File: src/rtl/mem_pkg.sv
// Shared definitions for the M-stage memory access unit.
// Contents: access op encodings, unit FSM states, byte-enable constants,
// and helpers deriving byte enables, store/load kind and alignment of an access.
package mem_pkg;

  typedef enum logic [2:0] {
    OP_LW  = 3'd0,
    OP_LH  = 3'd1,
    OP_LHU = 3'd2,
    OP_LB  = 3'd3,
    OP_LBU = 3'd4,
    OP_SW  = 3'd5,
    OP_SH  = 3'd6,
    OP_SB  = 3'd7
  } op_e;

  typedef enum logic [1:0] {
    ST_IDLE = 2'd0,
    ST_REQ  = 2'd1,
    ST_WAIT = 2'd2,
    ST_DONE = 2'd3
  } state_e;

  localparam logic [3:0] BE_NONE    = 4'b0000;
  localparam logic [3:0] BE_WORD    = 4'b1111;
  localparam logic [3:0] BE_HALF_LO = 4'b0011;
  localparam logic [3:0] BE_HALF_HI = 4'b1100;
  localparam logic [3:0] BE_BYTE0   = 4'b0001;

  function automatic logic is_store(input op_e op);
    return (op == OP_SW) || (op == OP_SH) || (op == OP_SB);
  endfunction

  function automatic logic [3:0] byteen_of(input op_e op, input logic [1:0] addr_lo);
    case (op)
      OP_SW:   return BE_WORD;
      OP_SH:   return addr_lo[1] ? BE_HALF_HI : BE_HALF_LO;
      OP_SB:   return BE_BYTE0 << addr_lo;
      default: return BE_NONE;
    endcase
  endfunction

  function automatic logic misaligned(input op_e op, input logic [1:0] addr_lo);
    case (op)
      OP_LW, OP_SW:        return addr_lo != 2'b00;
      OP_LH, OP_LHU, OP_SH: return addr_lo[0];
      default:             return 1'b0;
    endcase
  endfunction

endpackage

File: src/rtl/mem_access_unit_if.sv
// Word-organised data memory port between the access unit and memory.
// master (access unit): drives mem_req/we/addr/byteen/wdata/wpc,
//                       receives mem_gnt/rvalid/rdata.
// slave  (memory):      the reverse.
interface mem_access_unit_if;
  logic        mem_req;
  logic        mem_we;
  logic [31:0] mem_addr;
  logic [3:0]  mem_byteen;
  logic [31:0] mem_wdata;
  logic [31:0] mem_wpc;
  logic        mem_gnt;
  logic        mem_rvalid;
  logic [31:0] mem_rdata;

  modport master (
    output mem_req, mem_we, mem_addr, mem_byteen, mem_wdata, mem_wpc,
    input  mem_gnt, mem_rvalid, mem_rdata
  );

  modport slave (
    input  mem_req, mem_we, mem_addr, mem_byteen, mem_wdata, mem_wpc,
    output mem_gnt, mem_rvalid, mem_rdata
  );
endinterface

File: src/rtl/mem_access_unit_load_extend.sv
// load_extend: picks the addressed byte/half out of a read word and
// sign- or zero-extends it according to the load op.
// Ports: word (read word), addr_lo (address bits [1:0]), op (load op),
//        result (extended load data; LW and non-load ops pass the word).
module load_extend
  import mem_pkg::*;
(
  input  logic [31:0] word,
  input  logic [1:0]  addr_lo,
  input  op_e         op,
  output logic [31:0] result
);

  logic [7:0]  byte_sel;
  logic [15:0] half_sel;

  always_comb begin
    byte_sel = word[{addr_lo, 3'b000} +: 8];
    half_sel = word[{addr_lo[1], 4'b0000} +: 16];
    case (op)
      OP_LB:   result = {{24{byte_sel[7]}}, byte_sel};
      OP_LBU:  result = {24'h0, byte_sel};
      OP_LH:   result = {{16{half_sel[15]}}, half_sel};
      OP_LHU:  result = {16'h0, half_sel};
      default: result = word;
    endcase
  end

endmodule

File: src/rtl/mem_access_unit.sv
// mem_access_unit: M-stage load/store initiator. Accepts one access per
// req_valid/req_ready handshake, issues it on the memory port, waits for
// grant (and read data for loads), then pulses resp_valid with extended
// load data. Stalls the pipeline while busy; aborts with bus_err after
// MAX_WAIT cycles in REQ+WAIT.
// Ports: clk, reset (async active-low); req_valid/req_ready/req_op/req_addr/
//        req_wdata/req_pc (pipeline request); mem (memory port, master side);
//        resp_valid/resp_rdata/bus_err (completion); stall.
// Build option: MEM_ALIGN_CHECK_EN - misaligned LW/SW/LH/LHU/SH complete
//        with bus_err without issuing a memory request.
module mem_access_unit
  import mem_pkg::*;
#(
  parameter int unsigned MAX_WAIT = 255
) (
  input  logic               clk,
  input  logic               reset,
  input  logic               req_valid,
  output logic               req_ready,
  input  logic [2:0]         req_op,
  input  logic [31:0]        req_addr,
  input  logic [31:0]        req_wdata,
  input  logic [31:0]        req_pc,
  mem_access_unit_if.master  mem,
  output logic               resp_valid,
  output logic [31:0]        resp_rdata,
  output logic               bus_err,
  output logic               stall
);

  state_e      state_q, state_d;
  logic [7:0]  cnt_q, cnt_d;
  logic        err_q, err_d;
  logic [31:0] rdata_q, rdata_d;
  op_e         op_q;
  logic [31:0] addr_q, wdata_q, pc_q;
  logic [3:0]  be_q;
  logic        we_q;
  logic        accept;
  logic        complete;
  logic [31:0] ext_data;
  op_e         op_in;

  assign op_in = op_e'(req_op);

  load_extend u_load_extend (
    .word    (mem.mem_rdata),
    .addr_lo (addr_q[1:0]),
    .op      (op_q),
    .result  (ext_data)
  );

  always_comb begin
    state_d  = state_q;
    cnt_d    = cnt_q;
    err_d    = err_q;
    rdata_d  = rdata_q;
    accept   = 1'b0;
    complete = 1'b0;
    case (state_q)
      ST_IDLE: begin
        if (req_valid) begin
          accept  = 1'b1;
          err_d   = 1'b0;
          rdata_d = '0;
          cnt_d   = '0;
`ifdef MEM_ALIGN_CHECK_EN
          if (misaligned(op_in, req_addr[1:0])) begin
            state_d = ST_DONE;
            err_d   = 1'b1;
          end else begin
            state_d = ST_REQ;
          end
`else
          state_d = ST_REQ;
`endif
        end
      end
      ST_REQ, ST_WAIT: begin
        // Completion wins over timeout when both land in the same cycle.
        if (state_q == ST_REQ) begin
          complete = mem.mem_gnt && (we_q || mem.mem_rvalid);
        end else begin
          complete = mem.mem_rvalid;
        end
        if (complete) begin
          state_d = ST_DONE;
          rdata_d = we_q ? '0 : ext_data;
        end else if (cnt_q == 8'(MAX_WAIT - 1)) begin
          state_d = ST_DONE;
          err_d   = 1'b1;
          rdata_d = '0;
        end else begin
          cnt_d = cnt_q + 8'd1;
          if (state_q == ST_REQ && mem.mem_gnt) begin
            state_d = ST_WAIT;
          end
        end
      end
      ST_DONE: begin
        state_d = ST_IDLE;
        err_d   = 1'b0;
      end
      default: state_d = ST_IDLE;
    endcase
  end

  always_ff @(posedge clk or negedge reset) begin
    if (!reset) begin
      state_q <= ST_IDLE;
      cnt_q   <= '0;
      err_q   <= 1'b0;
      rdata_q <= '0;
      op_q    <= OP_LW;
      addr_q  <= '0;
      wdata_q <= '0;
      pc_q    <= '0;
      be_q    <= '0;
      we_q    <= 1'b0;
    end else begin
      state_q <= state_d;
      cnt_q   <= cnt_d;
      err_q   <= err_d;
      rdata_q <= rdata_d;
      if (accept) begin
        op_q    <= op_in;
        addr_q  <= req_addr;
        wdata_q <= req_wdata;
        pc_q    <= req_pc;
        be_q    <= byteen_of(op_in, req_addr[1:0]);
        we_q    <= is_store(op_in);
      end
    end
  end

  assign mem.mem_req    = (state_q == ST_REQ);
  assign mem.mem_we     = we_q;
  assign mem.mem_addr   = addr_q;
  assign mem.mem_byteen = be_q;
  assign mem.mem_wdata  = wdata_q;
  assign mem.mem_wpc    = pc_q;

  assign req_ready  = (state_q == ST_IDLE);
  assign resp_valid = (state_q == ST_DONE);
  assign resp_rdata = rdata_q;
  assign bus_err    = err_q;
  assign stall      = (req_valid && !req_ready) ||
                      (state_q == ST_REQ) || (state_q == ST_WAIT);

endmodule

File: src/flat_wrapper.sv
// flat-port wrapper written by rule: the top's interface ports become plain ports
module mem_access_unit_flat import mem_pkg::*;
#(
  parameter int unsigned MAX_WAIT = 255
)
  (clk, reset, req_valid, req_ready, req_op, req_addr, req_wdata, req_pc, resp_valid, resp_rdata, bus_err, stall, mem_mem_req, mem_mem_we, mem_mem_addr, mem_mem_byteen, mem_mem_wdata, mem_mem_wpc, mem_mem_gnt, mem_mem_rvalid, mem_mem_rdata);
  mem_access_unit_if mem_i ();
  input  logic clk;
  input  logic reset;
  input  logic req_valid;
  output logic req_ready;
  input  logic [2:0] req_op;
  input  logic [31:0] req_addr;
  input  logic [31:0] req_wdata;
  input  logic [31:0] req_pc;
  output logic resp_valid;
  output logic [31:0] resp_rdata;
  output logic bus_err;
  output logic stall;
  output wire logic [$bits(mem_i.mem_req)-1:0] mem_mem_req;
  output wire logic [$bits(mem_i.mem_we)-1:0] mem_mem_we;
  output wire logic [$bits(mem_i.mem_addr)-1:0] mem_mem_addr;
  output wire logic [$bits(mem_i.mem_byteen)-1:0] mem_mem_byteen;
  output wire logic [$bits(mem_i.mem_wdata)-1:0] mem_mem_wdata;
  output wire logic [$bits(mem_i.mem_wpc)-1:0] mem_mem_wpc;
  input wire logic [$bits(mem_i.mem_gnt)-1:0] mem_mem_gnt;
  input wire logic [$bits(mem_i.mem_rvalid)-1:0] mem_mem_rvalid;
  input wire logic [$bits(mem_i.mem_rdata)-1:0] mem_mem_rdata;
  assign mem_mem_req = mem_i.mem_req;
  assign mem_mem_we = mem_i.mem_we;
  assign mem_mem_addr = mem_i.mem_addr;
  assign mem_mem_byteen = mem_i.mem_byteen;
  assign mem_mem_wdata = mem_i.mem_wdata;
  assign mem_mem_wpc = mem_i.mem_wpc;
  assign mem_i.mem_gnt = mem_mem_gnt;
  assign mem_i.mem_rvalid = mem_mem_rvalid;
  assign mem_i.mem_rdata = mem_mem_rdata;
  mem_access_unit #(.MAX_WAIT(MAX_WAIT)) u_core (.clk(clk), .reset(reset), .req_valid(req_valid), .req_ready(req_ready), .req_op(req_op), .req_addr(req_addr), .req_wdata(req_wdata), .req_pc(req_pc), .mem(mem_i), .resp_valid(resp_valid), .resp_rdata(resp_rdata), .bus_err(bus_err), .stall(stall));
endmodule
File: config.mk
export PLATFORM = asap7
export DESIGN_NAME = mem_access_unit_flat
export DESIGN_NICKNAME = d
export VERILOG_FILES = /design/src/rtl/mem_pkg.sv /design/src/rtl/mem_access_unit_if.sv /design/src/rtl/mem_access_unit_load_extend.sv /design/src/rtl/mem_access_unit.sv /design/src/flat_wrapper.sv
export SDC_FILE = /design/constraint.sdc
export NUM_CORES = 1
export LEC_CHECK = 0
export BUFFER_PORTS_ARGS = -buffer_cell BUFx2_ASAP7_75t_R
export CORE_MARGIN = 1.2
export CORE_UTILIZATION = 35
export CORNER = WC
export CTS_CLUSTER_SIZE = 16
export DETAILED_ROUTE_END_ITERATION = 10
export PLACE_DENSITY_LB_ADDON = 0.15
export SYNTH_ARGS = -nofsm -noshare
export SYNTH_HDL_FRONTEND = slang
export SYNTH_SLANG_ARGS = --single-unit
File: constraint.sdc
# times in ps, capacitances in fF
create_clock -name clk -period 510 [get_ports clk]
set_input_delay 51 -clock clk [delete_from_list [all_inputs] [get_ports clk]]
set_output_delay 51 -clock clk [all_outputs]
set_load 1 [all_outputs]
; After elaboration in Yosys (flattened, before gate mapping)
; Cells that the tools add are included.
[op_classes]
n_addsub = 1
n_mul = 0
n_div = 0
order_cmp = 0
n_eq_ne = 17
shift = 3
n_mux = 25
n_bitwise = 0
reduce_logical = 16
[ops]
columns = op, n
row1 = two-way mux 32 bit, 4
row2 = one-hot mux 32 bit (4 select lines), 1
row3 = one-hot mux 32 bit (2 select lines), 1
row4 = indexed part select 32 x 6 -> 16 bit, 1
row5 = indexed part select 32 x 6 -> 8 bit, 1
row6 = two-way mux 8 bit, 3
row7 = one-hot mux 8 bit (2 select lines), 1
row8 = "== test 3 bit, second input constant", 4
row9 = one-hot mux 4 bit (3 select lines), 1
row10 = "adder 8 x 1 -> 8 bit, second input constant", 1
row11 = "== test 8 bit, second input constant", 1
row12 = two-way mux 2 bit, 4
row13 = two-way mux 1 bit, 7
row14 = "== test 3 x 2 -> 1 bit, second input constant", 2
row15 = "inequality test 2 bit, second input constant", 3
row16 = one-hot mux 2 bit (3 select lines), 1
row17 = AND reduction 3 bit, 2
row18 = logical OR 1 bit, 5
row19 = "== test 2 bit, second input constant", 2
row20 = two-way mux 4 bit, 1
row21 = "inequality test 4 x 1 -> 1 bit, second input constant", 1
row22 = AND reduction 4 bit, 1
row23 = "left shift 1 x 2 -> 4 bit, first input constant", 1
row24 = "== test 3 x 1 -> 1 bit, second input constant", 1
row25 = other kinds (10), 12
[word_totals]
reg_bits = 147
latchBits = 0
ramBits = 0
romBits = 0
input_bits = 136
output_inout_bits = 138
word_cells = 72
memories = 0

; Depth between registers and ports, before layout
[depth]
word_depth = 6
depth_mapped = 9

; Modules after synthesis
; Synthesis repeated with hierarchy kept, for this count alone.
[unflattened]
hier_cells = 737
hier_area_um2 = 104.320
[modules_own_cells]
columns = mod, instances, cells_per_inst, area_each_um2, seq_area_each_um2
row1 = mem_access_unit, 1, 638, 94.012, 55.725
row2 = load_extend, 1, 99, 10.308, 0.000

; Worst setup path after synthesis
; Ideal clock, no wire load.
[synth_path]
kind = register to register
startpoint = register u_core.op_q[2]
endpoint = register u_core.rdata_q[22] (netlist: u_core.resp_rdata[22])
setup_time_ps = 33.0
arrival_time_ps = 440.4
required_ps = 477.0
setup_slack_ps = 36.7
stages_incl_launch_ff = 9
n_path_buf = 2
synth_period_minus_slack_ps = 473.3
cell_sequence = DFFASRHQNx1 > INVx1 > OR3x1 > AOI211x1 > AO21x2 > BUFx6f > AO21x1 > AO32x1 > BUFx3
[synth_between]
elab_chain_len = 5
[synth_rtl]
columns = item, line_no
row1 = "start, declared", mem_access_unit.sv:35  ; op_e op_q;
row2 = "start signal, assigned", mem_access_unit.sv:126  ; op_q <= op_in;
row3 = == test 3 x 2 -> 1 bit (tied with other cells), mem_access_unit_load_extend.sv:20  ; case (op)
row4 = one-hot mux 32 bit (4 select lines) (*), mem_access_unit_load_extend.sv:20
row5 = two-way mux 32 bit (*), mem_access_unit.sv:88  ; rdata_d = we_q ? '0 : ext_data;
row6 = two-way mux 32 bit (*), mem_access_unit.sv:86  ; if (complete) begin
row7 = one-hot mux 32 bit (2 select lines) (*), mem_access_unit.sv:60  ; case (state_q)
row8 = "end signal, assigned", mem_access_unit.sv:124  ; rdata_q <= rdata_d;
row9 = "end, declared", mem_access_unit.sv:34  ; logic [31:0] rdata_q, rdata_d;
; Mark *: on every way between the ends. The rest lies on a longest branch, timed or not.
; A chain may end at the register's enable or synchronous reset.

; Final worst setup path
[layout_path]
startpoint = register u_core.cnt_q[4]
endpoint = register u_core.rdata_q[1] (netlist: u_core.resp_rdata[1])
[layout_between]
elab_chain_len = 3
[layout_rtl]
columns = item, line_no
row1 = "start, declared", mem_access_unit.sv:32  ; logic [7:0] cnt_q, cnt_d;
row2 = "start signal, assigned", mem_access_unit.sv:122  ; cnt_q <= cnt_d;
row3 = == test 8 bit, mem_access_unit.sv:89  ; end else if (cnt_q == 8'(MAX_WAIT - 1)) begin
row4 = inequality test 3 x 1 -> 1 bit (no source line), --
row5 = AND reduction 3 bit (no source line), --
; No other way between the ends.

==> results.yml <==
floorplan:
  fp.dieH_um: 19.73
  core_region_area_um2: 293.9
  start_util: 0.3576
  num_io_pins: 274
  die_w_um: 19.73
  die-area_um2: 389.2
  rows: 63
drt:
  via_count: 9136
  viasPerCell: 6.148
  avgRoutedWirePerCell_um: 1.927
  dr.pass1.iters: 4
  drt-total-wl_um: 2864
  first_iter_violations: 223
  drc: 0
  antenna_left: 0
sta:
  layout_min_cycle_time_ps: 477.9
  setup_viol: 0
  max_slew_margin: 0.3472
  fmax_mhz: 2092
  rsz0062_at_grt: "false"
  hold_violations: 0
  finClkSkew_ps: 8.304
  final.period_utilization: 0.9371
  finalSetupTns_ps: 0
  finalMaxSlewViolations: 0
  fin_ws_ps: 32.05
  worstMarginPinSlew_ps: 208.9
synth:
  synthSimpleGateAreaFrac: 0.1397
  synth_compound_area_frac: 0.2031
  netlist_area_um2: 105.1
  synth_xor_area_frac: 0.007629
  synthFlopType: "DFFASRHQNx1"
  syn_area_per_cell_um2: 0.1388
  ys_warn_count: 1
  synth_adder_area_share: 0
  ys_seq_area_frac: 0.5302
  synth_comb_area_leader: "compound AO/OA/AOI/OAI gates"
  async_reset_ff_frac: 1.000
  syn_inst: 757
  synth_cell_types: 33
  ys_ff_latch: 147
place:
  globalplace.congestion: 0.5512
  place_area_um2: 131.4
  dpl.hpwl_um: 2006
  dp_slack_ps: 45.84
  port_buffers: 273
worst_setup_path:
  cp-start-kind: "flip-flop"
  arrival_ps: 591
  cp.required_ps: 623
  crit_chain: "OR4x1 -> OR5x1 -> AO22x1 -> AND2x2 -> AO32x1"
  crit_slowest_cell: "DFFASRHQNx1"
  end_kind: "flip-flop"
  path_class: "reg2reg"
  cpPeakStageDelay_ps: 110
  crit_fanout: 33
power_and_ir_drop:
  peakVddDrop_uv: 3658
  power_uw: 1386
  power_density_nw_per_um2: 9089
  power.leakage_uw: 1.553
final_layout:
  final_cell_mix: "491 x BUFx2, 152 x INVx1, 147 x DFFASRHQNx1, 147 x TIEHIx1, 140 x AO21x1"
  syn_to_final_growth_pct: 45.06
  stdcell_area_um2: 152.5
  nFillCells: 1572
  fin_util: 0.5187
  drive_gt1_frac: 0.5081
  final_nets: 1483
  layout_commonest_cell: "BUFx2"
  antenna_cells: 0
run_status:
  status: "complete, no violations"
global_routing:
  grt-ovfl-total: 0
  grt_first_pass_wirelength_um: 4402
  globalRouteTotalUtil: 0.08903
  grt_max_degree: 73
  grt_pass1_vias: 8463
clock_tree:
  cts_tree: "built"
  insertion_delay_ps: 126
  htreeDepth: 4
  clock-sinks: 147
  ctsRootBufferMaster: "BUFx4"
  clock_path_buffers: 2
  clk_pin_slew_ps: 27
  cts-buffers-inserted: 17
flow_run:
  cap_violations: 0
hold_path:
  hold_path.class: "in2async"
==> path summary, 6_finish.rpt <==
path | slack (ps) | from | depth (start not counted) | endpoint
max | 32 | u_core.cnt_q[4] | 5 | u_core.resp_rdata[1]
min | 5 | reset | 4 | u_core.resp_rdata[18]
max reg2reg | 32 | u_core.cnt_q[4] | 5 | u_core.resp_rdata[1]
min reg2reg | 98 | u_core.resp_rdata[28] | 2 | u_core.resp_rdata[28]
max in group asynchronous | 410 | reset | 4 | u_core.mem.mem_wpc[25]
min in group clk | 7 | req_addr[12] | 4 | u_core.mem.mem_addr[12]
==> synth_stat cells (3+ instances only) <==
cell type | instances | share of area
AOI21x1 | 4 | 0.0044
BUFx2 | 60 | 0.042
AND3x1 | 11 | 0.0092
AO222x2 | 8 | 0.013
AO221x2 | 7 | 0.011
OA211x2 | 5 | 0.0055
DFFASRHQNx1 | 147 | 0.53
OA21x2 | 5 | 0.0049
BUFx3 | 13 | 0.011
OR4x1 | 4 | 0.0039
INVx1 | 152 | 0.063
NAND2x1 | 9 | 0.0075
OR3x1 | 7 | 0.0058
AND2x2 | 123 | 0.10
NOR2x1 | 3 | 0.0025
AO32x1 | 35 | 0.039
XOR2x2 | 4 | 0.0061
AO21x1 | 140 | 0.12
==> state kept, by name (all words and copies together) (netlist names) <==
| name | flops |
|---|---|
| u_core.bus_err | 1 |
| u_core.cnt_q | 8 |
| u_core.op_q | 3 |
| u_core.mem.mem_wdata | 32 |
| u_core.resp_rdata | 32 |
| u_core.mem.mem_wpc | 32 |
| u_core.mem.mem_addr | 32 |
| u_core.mem.mem_we | 1 |
| u_core.mem.mem_byteen | 4 |
| u_core.state_q | 2 |
==> through the flow <==
stage,hold slack [ps],cells
5_1_grt,0.03486,1486
3_3_place_gp,82.81,1250
6_report,4.910,1486
4_1_cts,0.1282,1443
2_1_floorplan,22.75,903
3_5_place_dp,81.38,1250
==> layout make-up <==
cell class,instances,area [um2],share of cell area
repair buffers,500,36.99,0.2426
multi-input cells,381,36.83,0.2416
inverters,153,6.707,0.04399
clock inverters,15,2.741,0.01798
tie cells,147,6.430,0.04217
well taps,126,3.674,0.02410
flip-flops and latches,147,55.72,0.3655
clock buffers,17,3.368,0.02209
==> power breakdown <==
part	internal, uW	switching [uW]
sequential	407	41.3
clock	125	127
combinational	350	334
==> repair_timing <==
action                    CTS  global route
hold endpoints to repair  192            43
setup buffers               0             0
hold buffers              161            43
==> critical path, delay by kind of cell (launching register included) <==
| family | cells | cell delay [ps] |
|---|---|---|
| flops | 1 | 110 |
| simple gates | 3 | 226 |
| compound gates | 2 | 117 |
==> kinds of logic (layout without fill, tap and decap cells) <==
logic type | after synthesis | after routing
buffers and inverters | 228 | 685
AOI/OAI and AO/OA | 211 | 211
and+or+nand+nor | 165 | 165
DFF | 147 | 147
xor gates and xnor gates | 5 | 5
other | 1 | 147
==> metal layers <==
metal	GRT usage	share of wire	up-vias	wire length, um
M7	0	0	-	0
M2	0.1961	0.37	4930	1067
M6	0	0	0	0
M3	0.1707	0.46	584	1329
M5	0.03289	0.054	0	154
M1	-	-	3453	-
M4	0.03957	0.11	169	313
No activity file was read; power rests on OpenSTA's default activity.
